### src/rtl/setting_mode_sequencer_pkg.sv
// setting_mode_sequencer_pkg: shared mode, field and default constants for the setting session
package setting_mode_sequencer_pkg;
  localparam int MODE_WIDTH = 3;
  localparam logic [MODE_WIDTH-1:0] STAND_MODE = 3'd1;
  localparam logic [1:0] FIELD_HOUR = 2'd0;
  localparam logic [1:0] FIELD_MIN = 2'd1;
  localparam logic [1:0] FIELD_REMIND = 2'd2;
  localparam logic [1:0] FIELD_GESTURE = 2'd3;
  localparam logic [4:0] DEF_REMIND_HOURS = 5'd10;
  localparam logic [3:0] DEF_GESTURE_SEC = 4'd5;
  typedef enum logic [2:0] {S_IDLE, S_HOUR, S_MIN, S_REMIND, S_GESTURE} state_t;
endpackage

### src/rtl/setting_mode_sequencer_key_edge_detect.sv
// key_edge_detect: rising-edge pulse from a key level with a clearable history
module key_edge_detect (
  input  logic clk,
  input  logic rstn,
  input  logic clr,
  input  logic level,
  output logic rise
);
  logic prev;
  // History follows the key level so a key already held produces no edge
  always_ff @(posedge clk or negedge rstn) begin
    if (!rstn) prev <= 1'b0;
    else prev <= clr ? 1'b0 : level;
  end
  assign rise = level & ~prev;
endmodule

### src/rtl/setting_mode_sequencer.sv
// setting_mode_sequencer: standby user-setting session for clock, reminder and gesture values
module setting_mode_sequencer
  import setting_mode_sequencer_pkg::*;
#(
  parameter int TIMEOUT_S = 10,
  parameter int REMIND_MAX = 10,
  parameter int GESTURE_MIN = 2,
  parameter int GESTURE_MAX = 9
) (
  input  logic                  clk,
  input  logic                  rstn,
  input  logic [MODE_WIDTH-1:0] current_mode,
  input  logic                  enter_toggle,
  input  logic                  key_next,
  input  logic                  key_inc,
  input  logic                  key_dec,
  input  logic                  tick_1s,
  input  logic [4:0]            cur_hour,
  input  logic [5:0]            cur_min,
  output logic                  setting_active,
  output logic [1:0]            field_sel,
  output logic [5:0]            edit_value,
  output logic                  clock_load,
  output logic [4:0]            set_hour,
  output logic [5:0]            set_min,
  output logic [4:0]            remind_hours,
  output logic [3:0]            gesture_sec
);
  localparam logic [5:0] TMO = 6'(TIMEOUT_S);
  localparam logic [4:0] RMAX = 5'(REMIND_MAX);
  localparam logic [3:0] GMIN = 4'(GESTURE_MIN);
  localparam logic [3:0] GMAX = 4'(GESTURE_MAX);
  state_t state, state_nx;
  logic [5:0] tmo_cnt, e_min;
  logic [4:0] e_hour, e_rem;
  logic [3:0] e_ges;
  logic nx_rise, inc_rise, dec_rise;
  logic active, in_stand, start, abort, commit, tmo, quiet, do_next, do_key, inc_ok, dec_ok;
  assign active = state != S_IDLE;
  assign in_stand = current_mode == STAND_MODE;
  assign start = !active && enter_toggle && in_stand;
  assign abort = active && !in_stand;
  assign commit = active && in_stand && enter_toggle;
  assign tmo = active && in_stand && !enter_toggle && tmo_cnt == TMO;
  assign quiet = active && in_stand && !enter_toggle && !tmo;
  assign do_next = quiet && nx_rise;
  assign do_key = quiet && !nx_rise && (inc_rise || dec_rise);
  assign inc_ok = do_key && inc_rise && !dec_rise;
  assign dec_ok = do_key && dec_rise && !inc_rise;
  key_edge_detect u_next (.clk(clk), .rstn(rstn), .clr(abort || tmo), .level(key_next), .rise(nx_rise));
  key_edge_detect u_inc (.clk(clk), .rstn(rstn), .clr(abort || tmo), .level(key_inc), .rise(inc_rise));
  key_edge_detect u_dec (.clk(clk), .rstn(rstn), .clr(abort || tmo), .level(key_dec), .rise(dec_rise));
  // Session state register
  always_ff @(posedge clk or negedge rstn) begin
    if (!rstn) state <= S_IDLE;
    else state <= state_nx;
  end
  // Next state: entry, then abort/commit/timeout to idle, then field rotation
  always_comb begin
    state_nx = state;
    if (start) state_nx = S_HOUR;
    else if (abort || commit || tmo) state_nx = S_IDLE;
    else if (do_next) state_nx = state == S_HOUR ? S_MIN : state == S_MIN ? S_REMIND : state == S_REMIND ? S_GESTURE : S_HOUR;
  end
  // Idle-seconds counter, restarted on entry and on every accepted key edge
  always_ff @(posedge clk or negedge rstn) begin
    if (!rstn) tmo_cnt <= 6'd0;
    else if (start || do_next || do_key) tmo_cnt <= 6'd0;
    else if (active && tick_1s && tmo_cnt != TMO) tmo_cnt <= tmo_cnt + 6'd1;
  end
  // Hour edit register, clamped on load, wraps 23<->0
  always_ff @(posedge clk or negedge rstn) begin
    if (!rstn) e_hour <= 5'd0;
    else if (start) e_hour <= cur_hour > 5'd23 ? 5'd23 : cur_hour;
    else if (inc_ok && state == S_HOUR) e_hour <= e_hour >= 5'd23 ? 5'd0 : e_hour + 5'd1;
    else if (dec_ok && state == S_HOUR) e_hour <= e_hour == 5'd0 ? 5'd23 : e_hour - 5'd1;
  end
  // Minute edit register, clamped on load, wraps 59<->0
  always_ff @(posedge clk or negedge rstn) begin
    if (!rstn) e_min <= 6'd0;
    else if (start) e_min <= cur_min > 6'd59 ? 6'd59 : cur_min;
    else if (inc_ok && state == S_MIN) e_min <= e_min >= 6'd59 ? 6'd0 : e_min + 6'd1;
    else if (dec_ok && state == S_MIN) e_min <= e_min == 6'd0 ? 6'd59 : e_min - 6'd1;
  end
  // Reminder edit register, wraps REMIND_MAX<->1
  always_ff @(posedge clk or negedge rstn) begin
    if (!rstn) e_rem <= 5'd0;
    else if (start) e_rem <= remind_hours;
    else if (inc_ok && state == S_REMIND) e_rem <= e_rem >= RMAX ? 5'd1 : e_rem + 5'd1;
    else if (dec_ok && state == S_REMIND) e_rem <= e_rem <= 5'd1 ? RMAX : e_rem - 5'd1;
  end
  // Gesture edit register, wraps GESTURE_MAX<->GESTURE_MIN
  always_ff @(posedge clk or negedge rstn) begin
    if (!rstn) e_ges <= 4'd0;
    else if (start) e_ges <= gesture_sec;
    else if (inc_ok && state == S_GESTURE) e_ges <= e_ges >= GMAX ? GMIN : e_ges + 4'd1;
    else if (dec_ok && state == S_GESTURE) e_ges <= e_ges <= GMIN ? GMAX : e_ges - 4'd1;
  end
  // Committed values and the one-cycle clock load pulse
  always_ff @(posedge clk or negedge rstn) begin
    if (!rstn) begin
      clock_load <= 1'b0;
      set_hour <= 5'd0;
      set_min <= 6'd0;
      remind_hours <= DEF_REMIND_HOURS;
      gesture_sec <= DEF_GESTURE_SEC;
    end else begin
      clock_load <= commit;
      if (commit) begin
        set_hour <= e_hour;
        set_min <= e_min;
        remind_hours <= e_rem;
        gesture_sec <= e_ges;
      end
    end
  end
  assign setting_active = active;
  assign field_sel = state == S_MIN ? FIELD_MIN : state == S_REMIND ? FIELD_REMIND : state == S_GESTURE ? FIELD_GESTURE : FIELD_HOUR;
  assign edit_value = state == S_HOUR ? {1'b0, e_hour} : state == S_MIN ? e_min : state == S_REMIND ? {1'b0, e_rem} : state == S_GESTURE ? {2'b0, e_ges} : 6'd0;
endmodule
### config.mk
export PLATFORM = ihp-sg13g2
export DESIGN_NAME = setting_mode_sequencer
export DESIGN_NICKNAME = d
export VERILOG_FILES = /design/src/rtl/setting_mode_sequencer_pkg.sv /design/src/rtl/setting_mode_sequencer_key_edge_detect.sv /design/src/rtl/setting_mode_sequencer.sv
export SDC_FILE = /design/constraint.sdc
export NUM_CORES = 1
export LEC_CHECK = 0
export BUFFER_PORTS_ARGS = -buffer_cell sg13g2_buf_2
export CORE_ASPECT_RATIO = 0.75
export CORE_UTILIZATION = 50
export CTS_CLUSTER_DIAMETER = 200
export DETAILED_ROUTE_END_ITERATION = 16
export MAX_ROUTING_LAYER = Metal4
export PLACE_DENSITY_LB_ADDON = 0.15
export SYNTH_ARGS = -nofsm -noshare
export SYNTH_HDL_FRONTEND = slang
export SYNTH_SLANG_ARGS = --single-unit
### constraint.sdc
create_clock -name clk -period 1.6 [get_ports clk]
set_input_delay 0.24 -clock clk [delete_from_list [all_inputs] [get_ports clk]]
set_output_delay 0.24 -clock clk [all_outputs]
set_load 0.02 [all_outputs]
### ihp-sg13g2_excerpts/config.mk
# From ihp-sg13g2/config.mk (excerpt)
# The design's config.mk overrides what is set with ?=.
export DONT_USE_CELLS += \
sg13g2_lgcp_1 \
sg13g2_sighold \
sg13g2_slgcp_1 \
sg13g2_dfrbp_2
export MIN_ROUTING_LAYER    ?= Metal2
export MAX_ROUTING_LAYER    ?= Metal5
### ihp-sg13g2_excerpts/tech.lef
# From ihp-sg13g2/lef/sg13g2_tech.lef (excerpt)
LAYER Metal1
  TYPE ROUTING ;
  DIRECTION HORIZONTAL ;
  PITCH 0.42 ;
  WIDTH 0.16 ;
END Metal1
LAYER Metal2
  TYPE ROUTING ;
  DIRECTION VERTICAL ;
  PITCH 0.48 ;
  WIDTH 0.20 ;
END Metal2
LAYER Metal3
  TYPE ROUTING ;
  DIRECTION HORIZONTAL ;
  PITCH 0.42 ;
  WIDTH 0.20 ;
END Metal3
LAYER Metal4
  TYPE ROUTING ;
  DIRECTION VERTICAL ;
  PITCH 0.48 ;
  WIDTH 0.20 ;
END Metal4
LAYER Metal5
  TYPE ROUTING ;
  DIRECTION HORIZONTAL ;
  PITCH 0.42 ;
  WIDTH 0.20 ;
END Metal5
# From ihp-sg13g2/lef/sg13g2_stdcell.lef (excerpt)
SITE CoreSite
  CLASS CORE ;
  SIZE 0.48 BY 3.78 ;
END CoreSite
### ihp-sg13g2_excerpts/setRC.tcl
# From ihp-sg13g2/setRC.tcl (excerpt)
# Resistance in kohm and capacitance in pF, per um of wire. Final timing uses extracted values instead.
set_layer_rc -layer Metal2 -resistance 2.53519E-03 -capacitance 1.69121E-04
set_layer_rc -layer Metal3 -resistance 1.54329E-03 -capacitance 1.82832E-04
set_layer_rc -layer Metal4 -resistance 6.31424E-04 -capacitance 1.66454E-04
set_layer_rc -layer Metal5 -resistance 6.84051E-04 -capacitance 8.57431E-05
set_wire_rc -signal -resistance 2.07259E-03 -capacitance 1.73072E-04
set_wire_rc -clock -resistance 2.48603E-03 -capacitance 1.44812E-04
### ihp-sg13g2_excerpts/cells.lib
/* Parts of the Liberty data used for synthesis and timing (excerpt, values as in the source).
   Cells: for some kinds of gate, the type with the most instances after synthesis (run 1). Some
   cells of the worst setup path after layout (run 1) are included. Some of that path's arcs have
   their delay table, in full. Of an arc's conditions, only those that set its delay on the path are
   kept. Further tables are examples, with their first few index points only. Everything else is
   left out. */
/* ihp-sg13g2/lib/sg13g2_stdcell_typ_1p20V_25C.lib */
library (sg13g2_stdcell_typ_1p20V_25C) {
  delay_model : table_lookup;
  capacitive_load_unit (1,pf);
  leakage_power_unit : "1pW";
  time_unit : "1ns";
  voltage_unit : "1V";
  input_threshold_pct_fall : 50;
  input_threshold_pct_rise : 50;
  nom_temperature : 25;
  nom_voltage : 1.2;
  output_threshold_pct_fall : 50;
  output_threshold_pct_rise : 50;
  slew_lower_threshold_pct_fall : 20;
  slew_lower_threshold_pct_rise : 20;
  slew_upper_threshold_pct_fall : 80;
  slew_upper_threshold_pct_rise : 80;
  operating_conditions (sg13g2_stdcell_typ_1p20V_25C) {
    process : 1;
    temperature : 25;
    voltage : 1.2;
  }
  power_lut_template (POWER_7x7ds1) {
    variable_1 : input_transition_time;
    variable_2 : total_output_net_capacitance;
  }
  lu_table_template (TIMING_DELAY_7x7ds1) {
    variable_1 : input_net_transition;
    variable_2 : total_output_net_capacitance;
  }
  power_lut_template (passive_POWER_7x1ds1) {
    variable_1 : input_transition_time;
  }
  cell (sg13g2_a21oi_1) {
    area : 9.072;
    pin (Y) {
      direction : "output";
      function : "!((A1*A2)+B1)";
      timing () {
        related_pin : "B1";
        timing_sense : negative_unate;
        timing_type : combinational;
        when : "(A1 * !A2)";
        cell_fall (TIMING_DELAY_7x7ds1) {
          index_1 ("0.0186, 0.0966, 0.174, 0.3294, 0.6408, 1.263, 2.5074");
          index_2 ("0.001, 0.0234, 0.039, 0.0648, 0.108, 0.18, 0.3");
          values ( \
            "0.0222611, 0.0743531, 0.10908, 0.166455, 0.262454, 0.422416, 0.68893", \
            "0.0440485, 0.120523, 0.158282, 0.216673, 0.31273, 0.47274, 0.739557", \
            "0.0556424, 0.155019, 0.199287, 0.263072, 0.361697, 0.521813, 0.78804", \
            "0.0705636, 0.206756, 0.263456, 0.340963, 0.451861, 0.618426, 0.885465", \
            "0.0902977, 0.282609, 0.35997, 0.462048, 0.600134, 0.793414, 1.07854", \
            "0.11463, 0.387467, 0.498386, 0.638619, 0.826027, 1.07259, 1.41312", \
            "0.142128, 0.521548, 0.682962, 0.887897, 1.14802, 1.48885, 1.93339" \
          );
        }
      }
    }
    pin (A1) {
      direction : "input";
      capacitance : 0.00301392;
      rise_capacitance : 0.00298592;
      fall_capacitance : 0.00304192;
    }
    pin (A2) {
      direction : "input";
      capacitance : 0.00304949;
      rise_capacitance : 0.00309582;
      fall_capacitance : 0.00300316;
    }
    pin (B1) {
      direction : "input";
      capacitance : 0.00287829;
      rise_capacitance : 0.0029488;
      fall_capacitance : 0.00280779;
    }
  }
  cell (sg13g2_buf_2) {
    area : 9.072;
    pin (X) {
      direction : "output";
      function : "A";
      timing () {
        related_pin : "A";
        timing_sense : positive_unate;
        timing_type : combinational;
        cell_rise (TIMING_DELAY_7x7ds1) {
          index_1 ("0.0186, 0.0966, 0.174, 0.3294, 0.6408, 1.263, 2.5074");
          index_2 ("0.001, 0.0468, 0.078, 0.1296, 0.216, 0.36, 0.6");
          values ( \
            "0.0560683, 0.126202, 0.169967, 0.241918, 0.362315, 0.562233, 0.895548", \
            "0.0935084, 0.164723, 0.20844, 0.280341, 0.400506, 0.601202, 0.934418", \
            "0.117733, 0.190429, 0.234213, 0.306203, 0.42641, 0.626761, 0.960431", \
            "0.152792, 0.229717, 0.272788, 0.344359, 0.46425, 0.664215, 0.997503", \
            "0.200937, 0.287749, 0.330368, 0.401223, 0.520785, 0.719891, 1.05289", \
            "0.26609, 0.368462, 0.411913, 0.48229, 0.601108, 0.800279, 1.13212", \
            "0.354724, 0.48041, 0.528316, 0.600564, 0.719995, 0.917843, 1.24889" \
          );
        }
      }
    }
    pin (A) {
      direction : "input";
      capacitance : 0.00261926;
      rise_capacitance : 0.002663;
      fall_capacitance : 0.00257552;
    }
  }
  cell (sg13g2_dfrbpq_1) {
    area : 48.9888;
    cell_leakage_power : 510.516;
    pin (Q) {
      direction : "output";
      function : "IQ";
    }
    pin (CLK) {
      direction : "input";
      capacitance : 0.00276968;
      rise_capacitance : 0.00296935;
      fall_capacitance : 0.00253673;
      internal_power () {
        rise_power (passive_POWER_7x1ds1) {
          index_1 ("0.0186, 0.0966, 0.174");
          values ( \
            "0.0110468, 0.0106605, 0.0106869" \
          );
        }
      }
    }
    pin (D) {
      direction : "input";
      capacitance : 0.00141962;
      rise_capacitance : 0.00140953;
      fall_capacitance : 0.00142972;
    }
    pin (RESET_B) {
      direction : "input";
      capacitance : 0.00508666;
      rise_capacitance : 0.00509659;
      fall_capacitance : 0.00507838;
    }
    ff (IQ,IQN) {
      clear : "RESET_B'";
      clocked_on : "CLK";
      next_state : "D";
    }
  }
  cell (sg13g2_nand2_1) {
    area : 7.2576;
    cell_leakage_power : 81.2456;
    pin (Y) {
      direction : "output";
      function : "!(A*B)";
    }
    pin (A) {
      direction : "input";
      capacitance : 0.00288593;
      rise_capacitance : 0.00292764;
      fall_capacitance : 0.00284422;
    }
    pin (B) {
      direction : "input";
      capacitance : 0.00297812;
      rise_capacitance : 0.00309603;
      fall_capacitance : 0.0028602;
    }
  }
  cell (sg13g2_o21ai_1) {
    area : 9.072;
    cell_leakage_power : 126.64;
    pin (Y) {
      direction : "output";
      function : "!((A1+A2)*B1)";
      timing () {
        related_pin : "A2";
        timing_sense : negative_unate;
        timing_type : combinational;
        cell_rise (TIMING_DELAY_7x7ds1) {
          index_1 ("0.0186, 0.0966, 0.174, 0.3294, 0.6408, 1.263, 2.5074");
          index_2 ("0.001, 0.0234, 0.039, 0.0648, 0.108, 0.18, 0.3");
          values ( \
            "0.0584838, 0.216364, 0.323736, 0.501108, 0.797254, 1.29094, 2.11355", \
            "0.0878974, 0.251992, 0.359716, 0.537206, 0.834034, 1.32767, 2.1505", \
            "0.108542, 0.286795, 0.394957, 0.572486, 0.869307, 1.3633, 2.186", \
            "0.138326, 0.351492, 0.466028, 0.646014, 0.942668, 1.43697, 2.25916", \
            "0.182284, 0.454787, 0.590403, 0.787454, 1.09313, 1.58775, 2.4096", \
            "0.246029, 0.602823, 0.773941, 1.01491, 1.36082, 1.8818, 2.7062", \
            "0.341258, 0.812032, 1.03885, 1.34698, 1.78162, 2.39048, 3.28783" \
          );
        }
      }
      internal_power () {
        related_pin : "B1";
        rise_power (POWER_7x7ds1) {
          index_1 ("0.0186, 0.0966, 0.174");
          index_2 ("0.001, 0.0234, 0.039");
          values ( \
            "0.00172614, 0.00224959, 0.00224182", \
            "0.00156982, 0.00200902, 0.00204874", \
            "0.00172095, 0.00186158, 0.00200056" \
          );
        }
      }
    }
    pin (A1) {
      direction : "input";
      capacitance : 0.00337155;
      rise_capacitance : 0.00346418;
      fall_capacitance : 0.00327892;
    }
    pin (A2) {
      direction : "input";
      capacitance : 0.0033406;
      rise_capacitance : 0.00352754;
      fall_capacitance : 0.00315366;
    }
    pin (B1) {
      direction : "input";
      capacitance : 0.00320963;
      rise_capacitance : 0.00329962;
      fall_capacitance : 0.00311964;
    }
  }
}
* Word level (Yosys, flattened, before mapping)
Cells that the tools add are included.
Storage, ports and cells: bits in registers 53, output and inout bits 30, logic and storage cells 131
Operators by class: add/sub/neg operators 9, order comparisons 8, equal/unequal tests 7, muxes and demuxes 40, bitwise logic cells 6, reductions and logical operators 47
Operators by type and width (number):
- 2-to-1 mux 5 bit | 12
- 2-to-1 mux 6 bit | 10
- logical AND 1 bit | 25
- 2-to-1 mux 4 bit | 6
- 2-to-1 mux 3 bit | 6
- nonzero test 3 bit | 6
- adder 6 x 1 -> 6 bit, second input constant | 2
- adder 5 x 1 -> 5 bit, second input constant | 2
- subtractor 5 x 1 -> 5 bit, second input constant | 2
- zero test 1 bit | 7
- == test 3 x 1 -> 1 bit, second input constant | 2
- == test 3 x 2 -> 1 bit, second input constant | 2
- == test 6 x 4 -> 1 bit, second input constant | 1
- >= comparator 6 bit, second input constant | 1
- > comparator 6 bit, second input constant | 1
- zero test 6 bit | 1
- logical OR 1 bit | 6
- 2-to-1 mux 2 bit | 3
- != test 6 x 4 -> 1 bit, second input constant | 1
- subtractor 6 x 1 -> 6 bit, second input constant | 1
- >= comparator 5 x 4 -> 1 bit, second input constant | 1
- >= comparator 5 bit, second input constant | 1
- > comparator 5 bit, second input constant | 1
- <= comparator 5 x 1 -> 1 bit, second input constant | 1
- 10 further kinds | 16

* Longest topological paths before layout
Gate-level depths: netlist (run 1).
depth in word-level cells 14, depth in mapped cells 9

* Cells and area by module
From an unflattened synthesis (run 1), not the netlist that was laid out.
Second synthesis, totals: cells, all modules 473, area, all modules 6609.2 µm²
Modules (own cells, without submodules):
- setting_mode_sequencer | instances 1, cells an instance 464, area each 6386.0 µm², sequential area each 2449.4 µm²
- key_edge_detect | instances 3, cells an instance 3, area each 74.4 µm², sequential area each 49.0 µm²

* Worst setup path before layout (run 1)
OpenSTA, ideal clock, no wires.
path type input port to flip-flop, start point input port key_next, end point register e_ges[3], data arrival time 1.235 ns, data required time 1.476 ns, slack 0.241 ns, stages 9, path buffers 3, cells stage by stage nor2b_1 -> buf_4 -> or3_1 -> buf_4 -> nor3_2 -> buf_2 -> mux2_1 -> a221oi_1 -> nor3_1
On the way: word-level cells in the longest chain between the ends 9, elaborated cells on any way between the ends 13, those cells by class mux (2); bitwise (1); reduce/logical (10)
RTL lines:
- start, declared | line setting_mode_sequencer.sv:14 | input logic key_next,
- bitwise AND 1 bit * | line setting_mode_sequencer_key_edge_detect.sv:15 | assign rise = level & ~prev;
- zero test 1 bit * | line setting_mode_sequencer.sv:47 | assign do_key = quiet && !nx_rise && (inc_rise || dec_rise);
- logical AND 1 bit * (2 in series) | line setting_mode_sequencer.sv:47
- logical AND 1 bit (2 in series) | line setting_mode_sequencer.sv:48 | assign inc_ok = do_key && inc_rise && !dec_rise;
- logical AND 1 bit | line setting_mode_sequencer.sv:96 | else if (inc_ok && state == S_GESTURE) e_ges <= e_ges >= GMAX ? GMIN : e_ges + 4'd1;
- 2-to-1 mux 4 bit | line setting_mode_sequencer.sv:96
- 2-to-1 mux 4 bit | line setting_mode_sequencer.sv:95 | else if (start) e_ges <= gesture_sec;
- end signal, assigned | line setting_mode_sequencer.sv:95
- end signal, assigned | line setting_mode_sequencer.sv:96
- end signal, assigned | line setting_mode_sequencer.sv:97 | else if (dec_ok && state == S_GESTURE) e_ges <= e_ges <= GMIN ? GMAX : e_ges - 4'd1;
- end, declared | line setting_mode_sequencer.sv:36 | logic [3:0] e_ges;
Mark *: on every way between the ends. The rest lies on a longest branch, timed or not. A chain may end at the register's enable or synchronous reset.

* Worst setup path in the final report (run 1)
start point register state[0], end point output port edit_value[2]
On the way: word-level cells in the longest chain between the ends 5, elaborated cells on any way between the ends 8, those cells by class eq/ne (4); mux (4)
RTL lines:
- start, declared | line setting_mode_sequencer.sv:33 | state_t state, state_nx;
- start signal, assigned | line setting_mode_sequencer.sv:56 | else state <= state_nx;
- == test 3 bit | line setting_mode_sequencer.sv:119 | assign edit_value = state == S_HOUR ? {1'b0, e_hour} : state == S_MIN ? e_min : state == S_REMIND ? {1'b0, e_r ...
- 2-to-1 mux 4 bit | line setting_mode_sequencer.sv:119
- 2-to-1 mux 5 bit | line setting_mode_sequencer.sv:119
- 2-to-1 mux 6 bit | line setting_mode_sequencer.sv:119
- 2-to-1 mux 6 bit * | line setting_mode_sequencer.sv:119
- end, declared | line setting_mode_sequencer.sv:22 | output logic [5:0] edit_value,
Marks and branches as above.

* Use of the excerpt's cells after synthesis (run 1)
Cells by type:
- dfrbpq_1 | number 53, area of all instances 2596.4 µm²
- o21ai_1 | number 50, area of all instances 453.6 µm²
- nand2_1 | number 39, area of all instances 283.0 µm²
- a21oi_1 | number 28, area of all instances 254.0 µm²
- buf_2 | number 9, area of all instances 81.6 µm²
- other types (29) | number 298, area of all instances 3122.1 µm²
- total | number 477, area of all instances 6790.8 µm²

* Cell delays on the worst setup path of the routed design (run 1)
Extracted parasitics: loads include the wires, and delays are computed at the effective capacitance, not at the whole load.
Start of the path: path type flip-flop to output port, clock arrival at the launching flip-flop 0.2489 ns
Arcs:
- dfrbpq_1 | pins CLK to Q, transitions rise to rise, input wire delay 0.0000 ns, slew at the input 0.0569 ns, load capacitance 0.0312 pF, cell delay 0.2616 ns, output arrival 0.5105 ns
- buf_2 | pins A to X, transitions rise to rise, input wire delay 0.0001 ns, slew at the input 0.1319 ns, load capacitance 0.0333 pF, cell delay 0.1550 ns, output arrival 0.6656 ns
- buf_2 | pins A to X, transitions rise to rise, input wire delay 0.0004 ns, slew at the input 0.0790 ns, load capacitance 0.0334 pF, cell delay 0.1350 ns, output arrival 0.8010 ns
- inv_1 | pins A to Y, transitions rise to fall, input wire delay 0.0003 ns, slew at the input 0.0778 ns, load capacitance 0.0036 pF, cell delay 0.0431 ns, output arrival 0.8444 ns
- nor3_1 | pins B to Y, transitions fall to rise, input wire delay 0.0000 ns, slew at the input 0.0281 ns, load capacitance 0.0039 pF, cell delay 0.1002 ns, output arrival 0.9446 ns
- a21oi_1 | pins B1 to Y, transitions rise to fall, input wire delay 0.0000 ns, slew at the input 0.0982 ns, load capacitance 0.0046 pF, cell delay 0.0566 ns, output arrival 1.0013 ns
- o21ai_1 | pins A2 to Y, transitions fall to rise, input wire delay 0.0000 ns, slew at the input 0.0588 ns, load capacitance 0.0077 pF, cell delay 0.1216 ns, output arrival 1.1229 ns
- buf_2 | pins A to X, transitions rise to rise, input wire delay 0.0001 ns, slew at the input 0.1116 ns, load capacitance 0.0234 pF, cell delay 0.1330 ns, output arrival 1.2560 ns
End of the path: data arrival time 1.2563 ns, data required time 1.3600 ns, slack 0.1037 ns

==> results of run 1 <==
## cell usage in the layout (no fill, tap or decap), types with 11 or more instances in the layout
| cell | instances |
|---|---|
| a21oi_1 | 28 |
| a22oi_1 | 12 |
| and2_1 | 17 |
| buf_1 | 60 |
| buf_2 | 64 |
| dfrbpq_1 | 52 |
| inv_1 | 26 |
| mux2_1 | 24 |
| nand2_1 | 39 |
| nand2b_1 | 11 |
| nand3_1 | 21 |
| nor2_1 | 35 |
| nor3_1 | 21 |
| o21ai_1 | 50 |
## layout make-up
| cell class | count | area [um^2] |
|---|---|---|
| clock buffers | 9 | 131 |
| fillers | 749 | 5700 |
| repair buffers | 124 | 1020 |
| clock inverters | 3 | 16.3 |
| multi-input cells | 347 | 3570 |
| flip-flops and latches | 53 | 2600 |
| inverters | 23 | 125 |
## per-stage QoR
step / instances / TNS [ns] / util [%] / total power, mW
after floorplan: 477 / 0 / - / 2.55
after global placement: 547 / 0 / 55.4 / 2.75
after detailed placement: 547 / 0 / 55.4 / 2.76
after CTS: 559 / 0 / 56.6 / 3.28
after global routing: 559 / -0.00246 / 56.7 / 3.42
final: 559 / 0 / 56.7 / 3.26
## logic make-up after synthesis
family | after synthesis | synth area share [%]
and+or+nand+nor | 209 | 28.7
AOI/OAI and AO/OA | 104 | 15.2
muxes | 24 | 6.41
buffers and inverters | 77 | 9.30
xor gates and xnor gates | 10 | 2.14
DFF | 53 | 38.2
## worst register-to-register path, delay by kind of cell, from the launching register on
kind / cells / stage delay (ns)
multiplexers: 1 / 0.22
buffers and inverters: 2 / 0.25
AO/OA/AOI/OAI: 2 / 0.28
flip-flops: 1 / 0.21
AND/OR/NAND/NOR: 3 / 0.39
## power by group
group	internal (mW)	switching (mW)
logic	0.269	0.382
registers	1.99	0.106
clock network	0.214	0.308
## synth_stat cells (all sizes together) (8+ instances only)
cell / number
and2: 17
nor2: 37
mux2: 24
nand4: 9
dfrbpq: 53
nor2b: 13
a22oi: 12
nand3: 21
nor4: 14
nor3: 26
inv: 23
nand2b: 11
a221oi: 8
o21ai: 50
buf: 54
a21oi: 28
nand2: 39
## state kept, by name, indices dropped and copies added, names as in the netlist
signal and flops:
remind_hours 5, e_ges 4, u_next.prev 1, e_rem 5
gesture_sec 4, u_inc.prev 1, state 3, e_min 6
u_dec.prev 1, set_min 6, e_hour 5, set_hour 5
tmo_cnt 6, clock_load 1
## layer usage
layer | GRT usage [%] | share of wire [%]
Metal3 | 14.4 | 47
Metal2 | 20.7 | 50
Metal5 | - | 0
Metal4 | 0 | 3.0
## worst min path at each step
| stage | slack [ns] | endpoint |
|---|---|---|
| floorplan | 0.28 | e_ges[2] |
| global placement | 0.29 | remind_hours[3] |
| detailed placement | 0.30 | remind_hours[3] |
| CTS | 0.12 | u_dec.prev |
| global route | 0.10 | u_dec.prev |
| finish | 0.14 | u_dec.prev |
## what timing repair did
action,4_1_cts,5_1_grt
gates resized for setup,1,5
endpoints found under the setup margin,3,8
hold buffers,0,0
==> results.yml, run 1 <==
outcome:
  status: "complete, no violations"
sta:
  fmax_mhz: 668
  final_hold_viol_count: 0
  fin_hold_ws_ns: 0.137
  worstMarginPinSlew_ns: 0.338
  min_period_ns: 1.50
  rsz0062_at_grt: "yes"
  worst_slack_ns: 0.104
  period_share_pct: 93.5
  slew_headroom_pct: 86.5
  skew_ns: 0.0103
  finalSetupViolCount: 0
  drv_slew: 0
  drv_fanout: 0
grt:
  grt_pass1_vias: 3616
  grt_max_degree: 9
  grt_pass1_wl_mm: 22.5
  antenna_found_initial: 0
  grt-ovfl-total: 0
  grtUsageTotal_pct: 12.0
synth:
  synth_seq_cells: 53
  yosysTopAreaCell: "dfrbpq_1"
  ys.warnings.count: 1
  ys_seq_area_share_pct: 38.2
  synth_nets: 498
  ys_types: 34
  syn_inst: 477
  avgSynthCellArea_um2: 14.2
  synthFlopType: "dfrbpq_1"
  yosys-top-cells-area: "dfrbpq_1, o21ai_1, mux2_1"
  synth_top_area_share_pct: 38.2
  netlist_area_um2: 6790
worst_hold_path:
  hold_path_depth: 2
  hp-start: "key_dec"
  hp-class: "in -> reg"
worst_setup_path:
  crit_arrival_ns: 1.26
  reg2reg_slack_ns: 0.13
  worst_ep_required_time_ns: 1.36
  rr_startpoint: "tmo_cnt[4]"
  endpoint: "edit_value[2]"
  crit_start: "state[0]"
  path_cells: "buf_2 -> buf_2 -> inv_1 -> nor3_1 -> a21oi_1 -> o21ai_1 -> buf_2"
  r2r-end: "e_ges[2]"
  crit_path_start_kind: "flop"
  cpMostUsedCell: "buf_2"
  worstSetupPathType: "reg -> out"
  rr_worst_depth: 8
  end_kind: "output pin"
  slowest_stage: "dfrbpq_1"
  path_buf_inv: 4
  max_stage_delay_ns: 0.26
  path_depth: 7
  critical_path.max_fanout: 7
  crit_family: "buffers and inverters"
power_and_ir_drop:
  leakagePower_nw: 389
  power.density_nw_per_um2: 438
  worst_ir_drop_vdd_v: 0.00370
run:
  cap_viol_max_count: 0
detailed_routing:
  drt_iter0_drc: 207
  first_pass_iters: 4
  drc: 0
  viasPerCell: 6.31
  routed-wl-metal3_mm: 6.68
  antenna_left: 0
  wl_metal2_mm: 7.02
  drt-wirelength-per-cell_um: 25.3
  wl_mm: 14.1
  num_vias: 3530
  wl_metal4_um: 417
finish:
  n_antenna_cell: 0
  nets: 579
  area_growth_pct: 9.80
  final_cell_area_um2: 7460
  drive_gt1_share_pct: 15.7
clocking:
  htree_num_levels: 3
  clk_pin_slew_ns: 0.06
  cts_tree: "built"
  clk_latency_ns: 0.25
  numCtsBuffers: 9
  cts_setup_buffers: 0
  cts_sinks: 53
  cts_root_buffer: "buf_4"
  cts_max_path_buffers: 2
die:
  core_um2: 13200
  floorplan.tapcells: 0
  die_w_um: 170
  die_area_um2: 23100
  num_rows: 26
  die_h_um: 136
  io_pins: 51
  start_util_pct: 51.6
placed_design:
  place_area_um2: 7300
  io_buffers: 50
  gp_congestion: 0.599
  place_ws_ns: 0.0400
  dp_hpwl_mm: 10.9
(Power assumes the default switching activity.)
==> run 2, diff against run 1 <==
--- a/config.mk
+++ b/config.mk
@@ -7,11 +7,12 @@
 export LEC_CHECK = 0
 export BUFFER_PORTS_ARGS = -buffer_cell sg13g2_buf_2
 export CORE_ASPECT_RATIO = 0.75
-export CORE_UTILIZATION = 50
+export CORE_UTILIZATION = 55
 export CTS_CLUSTER_DIAMETER = 200
 export DETAILED_ROUTE_END_ITERATION = 16
 export MAX_ROUTING_LAYER = Metal4
 export PLACE_DENSITY_LB_ADDON = 0.15
+export RECOVER_POWER = 100
 export SYNTH_ARGS = -nofsm -noshare
 export SYNTH_HDL_FRONTEND = slang
 export SYNTH_SLANG_ARGS = --single-unit
==> results.yml, run 2 (synthesized netlist as in run 1, its figures left out) <==
sta:
  fmax_mhz: 665
  final_hold_viol_count: 0
  drv_slew: 0
  worstMarginPinSlew_ns: 0.282
  period_share_pct: 94.0
  slew_headroom_pct: 88.8
  fin_hold_ws_ns: 0.149
  finalSetupViolCount: 0
  final.setup.tns_ns: 0
  worst_slack_ns: 0.0960
  drv_fanout: 0
  skew_ns: 0.00762
  rsz0062_at_grt: "no"
  min_period_ns: 1.50
power_and_ir_drop:
  power.share.clock_pct: 15.9
  combPwrFrac_pct: 19.6
  p_switching_mw: 0.788
  sw_frac_of_total_pct: 24.3
  power.density_nw_per_um2: 440
  seqPwrFrac_pct: 64.5
  worst_ir_drop_vdd_v: 0.00470
  leakagePower_nw: 320
  p_int_mw: 2.45
worst_setup_path:
  slowest_stage: "dfrbpq_1"
  end_kind: "output pin"
  max_stage_delay_ns: 0.26
  crit_arrival_ns: 1.26
  worst_ep_required_time_ns: 1.36
  critical_path.max_fanout: 8
  worstSetupPathType: "reg -> out"
  path_buf_inv: 2
  path_cells: "buf_1 -> nor2b_2 -> a22oi_1 -> o21ai_1 -> buf_2"
  crit_path_start_kind: "flop"
  crit_family: "buffers and inverters"
detailed_routing:
  num_vias: 3559
  drc: 0
  antenna_left: 0
  drt-wirelength-per-cell_um: 24.8
  first_pass_iters: 4
  viasPerCell: 6.40
  wl_mm: 13.8
  drt_iter0_drc: 260
finish:
  final_cell_mix: "buf_1, dfrbpq_1, o21ai_1"
  reg_top3: "e_min (6), set_min (6), tmo_cnt (6)"
  n_antenna_cell: 0
  area_growth_pct: 8.44
  seq_area_um2: 2600
  final_cell_area_um2: 7360
  multi_input_area_um2: 3560
  fillers: 682
  nets: 576
  drive_gt1_share_pct: 9.53
  stdcell_count: 556
  layout_commonest_cell: "buf_1"
clocking:
  numCtsBuffers: 9
  clk_pin_slew_ns: 0.05
  cts_root_buffer: "buf_4"
  cts_hold_buffers: 0
  cts_tree: "built"
  clk_latency_ns: 0.24
  htree_num_levels: 3
  cts_max_path_buffers: 2
  cts_sinks: 53
die:
  start_util_pct: 56.3
  die_h_um: 131
  floorplan.tapcells: 0
  io_pins: 51
  num_rows: 25
  core_um2: 12100
  die_w_um: 163
  die_area_um2: 21400
outcome:
  status: "complete, no violations"
grt:
  grt_pass1_vias: 3647
  grtUsageTotal_pct: 12.4
  grt_pass1_wl_mm: 22.5
  grt_max_degree: 9
  antenna_found_initial: 0
  grt-ovfl-total: 0
placed_design:
  gp_congestion: 0.622
  io_buffers: 50
  place_ws_ns: 0.0412
  dp_hpwl_mm: 10.9
  place_area_um2: 7260
  post-place-cells: 543
worst_hold_path:
  hp-class: "in -> reg"
run:
  cap_viol_max_count: 0
[run 2: cell count changes in the layout (fill, tap and decap cells not counted), sizes merged]
cell	previous run	this run
buf	133	130
[run 2: timing repair]
item                       4_1_cts  5_1_grt
setup buffers                    0        1
setup endpoints to repair        0        8
resized for setup                0        3
[run 2: through the flow]
step | util [%] | total power [mW]
finish | 61.0 | 3.24
global route | 61.0 | 3.39
CTS | 61.4 | 3.27
detailed placement | 60.2 | 2.76
global placement | 60.2 | 2.74
floorplan | - | 2.55
[run 2: final cells by class]
cell class	count	share of cell area (%)
repair buffers	121	12.7
multi-input cells	347	48.4
clock inverters	3	0.222
flip-flops and latches	53	35.3
inverters	23	1.70
clock buffers	9	1.77
[run 2: metal layers]
layer   share of wire [%]  global-route usage [%]  wire length (um)
Metal5                  0                       -                 0
Metal4                3.4                   0.147               472
Metal2                 50                    21.4              6850
Metal3                 47                    14.9              6480
[run 2: worst paths after layout]
| kind | startpoint | to | slack, ns | cells past startpoint |
|---|---|---|---|---|
| hold / removal | key_inc | u_inc.prev | 0.15 | 2 |
| max in group asynchronous | rstn | set_min[5] | 0.77 | 3 |
| setup / recovery | state[1] | edit_value[0] | 0.1 | 5 |
| setup reg to reg | state[2] | set_hour[4] | 0.11 | 6 |
| min in group asynchronous | rstn | clock_load | 0.27 | 1 |
| hold reg to reg | remind_hours[0] | e_rem[0] | 0.30 | 2 |
[run 2: power groups by stage]
stage,logic (mW),registers (mW),clock network [mW]
after detailed placement,0.643,2.12,0
after global routing,0.711,2.11,0.573
after floorplan,0.482,2.07,0
after CTS,0.647,2.09,0.530
final,0.635,2.09,0.515
after global placement,0.630,2.11,0
==> run 3, diff against run 2 <==
--- a/config.mk
+++ b/config.mk
@@ -5,8 +5,8 @@
 export SDC_FILE = /design/constraint.sdc
 export NUM_CORES = 1
 export LEC_CHECK = 0
+export ABC_CLOCK_PERIOD_IN_PS = 1600
 export BUFFER_PORTS_ARGS = -buffer_cell sg13g2_buf_2
-export CORE_ASPECT_RATIO = 0.75
 export CORE_UTILIZATION = 55
 export CTS_CLUSTER_DIAMETER = 200
 export DETAILED_ROUTE_END_ITERATION = 16
==> constraint.sdc (replaced) <==
create_clock -name clk -period 1.6 [get_ports clk]
set_input_delay 0.16 -clock clk [delete_from_list [all_inputs] [get_ports clk]]
set_output_delay 0.16 -clock clk [all_outputs]
set_load 0.02 [all_outputs]
==> results.yml, run 3 (synthesized netlist as in run 1, its figures left out) <==
outcome:
  status: "complete, no violations"
power_and_ir_drop:
  power.density_nw_per_um2: 438
  worst_ir_drop_vdd_v: 0.00585
  fin_total_pwr_mw: 3.23
  leakagePower_nw: 326
detailed_routing:
  viasPerCell: 6.51
  first_pass_iters: 4
  drt_iter0_drc: 283
  drt-wirelength-per-cell_um: 24.4
  drc: 0
  antenna_left: 0
  num_vias: 3613
  wl_mm: 13.5
clocking:
  cts_max_path_buffers: 2
  cts_tree: "built"
  htree_num_levels: 3
  clk_pin_slew_ns: 0.06
  cts_root_buffer: "buf_4"
  numCtsBuffers: 9
  clk_latency_ns: 0.24
  cts_sinks: 53
grt:
  use_metal2_pct: 23.0
  grt_pass1_wl_mm: 21.6
  use_metal4_pct: 0.0867
  grt_util_metal3_pct: 13.1
  antenna_found_initial: 0
  grt_busiest_layer: "Metal2"
  grt-ovfl-total: 0
  grtUsageTotal_pct: 12.2
  grt_pass1_vias: 3447
  grt_max_degree: 9
sta:
  period_share_pct: 93.2
  drv_fanout: 0
  min_period_ns: 1.49
  final.setup.tns_ns: 0
  worstMarginPinSlew_ns: 0.398
  rsz0062_at_grt: "no"
  skew_ns: 0.0131
  slew_headroom_pct: 84.1
  final_hold_viol_count: 0
  finalSetupViolCount: 0
  fmax_mhz: 671
  drv_slew: 0
finish:
  reg_top3: "e_min (6), set_min (6), tmo_cnt (6)"
  fillers: 667
  stdcell_count: 555
  layout_commonest_cell: "buf_1"
  final_cell_area_um2: 7370
  area_growth_pct: 8.52
  nets: 575
  drive_gt1_share_pct: 9.19
  final_cell_mix: "buf_1, dfrbpq_1, o21ai_1"
  n_antenna_cell: 0
placed_design:
  place_area_um2: 7240
  dp_hpwl_mm: 10.7
  io_buffers: 50
  gp_congestion: 0.643
  post-place-cells: 538
die:
  io_pins: 51
  core_um2: 12100
  floorplan.tapcells: 0
  die_w_um: 146
  start_util_pct: 56.1
  num_rows: 29
  die_h_um: 146
  die_area_um2: 21400
worst_hold_path:
  min_to: "u_next.prev"
  hp-class: "in -> reg"
  hp-start: "key_next"
  hold_path_depth: 2
worst_setup_path:
  end_kind: "flop"
  crit_arrival_ns: 1.59
  worstSetupPathType: "reg -> reg"
  rr_startpoint: "tmo_cnt[3]"
  reg2reg_slack_ns: 0.11
  rr_worst_depth: 10
  crit_path_start_kind: "flop"
  critical_path.max_fanout: 7
  r2r-end: "e_ges[3]"
  worst_ep_required_time_ns: 1.69
run:
  cap_viol_max_count: 0
run 3: worst max path at each step:
stage | from | endpoint | slack, ns
after floorplan | state[1] | e_min[3] | 0.26
after global placement | state[1] | e_hour[2] | 0.19
after detailed placement | current_mode[1] | e_ges[2] | 0.13
after CTS | state[0] | edit_value[3] | 0.02
after global routing | state[0] | edit_value[2] | 0.003
final | tmo_cnt[3] | e_ges[3] | 0.11
run 3: cell type report:
cell class	count	area, um^2	area share (%)
Clock buffer	9	131	1.77
Clock inverter	3	16.3	0.222
Inverter	23	125	1.70
Multi-Input combinational cell	347	3560	48.3
Sequential cell	53	2600	35.2
Timing Repair Buffer	120	942	12.8
run 3: routing by layer:
metal	routed length, um	part of all wire (%)
Metal2	6890	51
Metal3	5910	44
Metal4	716	5.3
Metal5	0	0
run 3: metrics by stage:
stage | setup WS (ns) | hold WS (ns) | utilization [%]
final | 0.109 | 0.0767 | 60.9
after global routing | 0.00350 | 0.0440 | 60.9
after CTS | 0.0227 | 0.0548 | 61.0
after detailed placement | 0.134 | 0.301 | 59.8
after global placement | 0.192 | 0.288 | 59.8
after floorplan | 0.265 | 0.247 | -
run 3: what timing repair did:
item	in CTS	in global routing
hold buffers	0	0
setup buffers	0	5
resized for setup	0	3
endpoints found under the setup margin	0	7
run 3: where the power goes:
| part | switching [mW] | internal (mW) |
|---|---|---|
| clock | 0.298 | 0.214 |
| combinational | 0.376 | 0.255 |
| sequential | 0.102 | 1.99 |
run 3: critical path: stages (launching register included):
cell and delay, ns:
dfrbpq_1 0.22, nand2b_1 0.07, nor4_1 0.15, buf_4 0.16
buf_4 0.12, nor3_1 0.04, buf_1 0.13, buf_1 0.11
mux2_1 0.14, a221oi_1 0.08, nor3_1 0.14
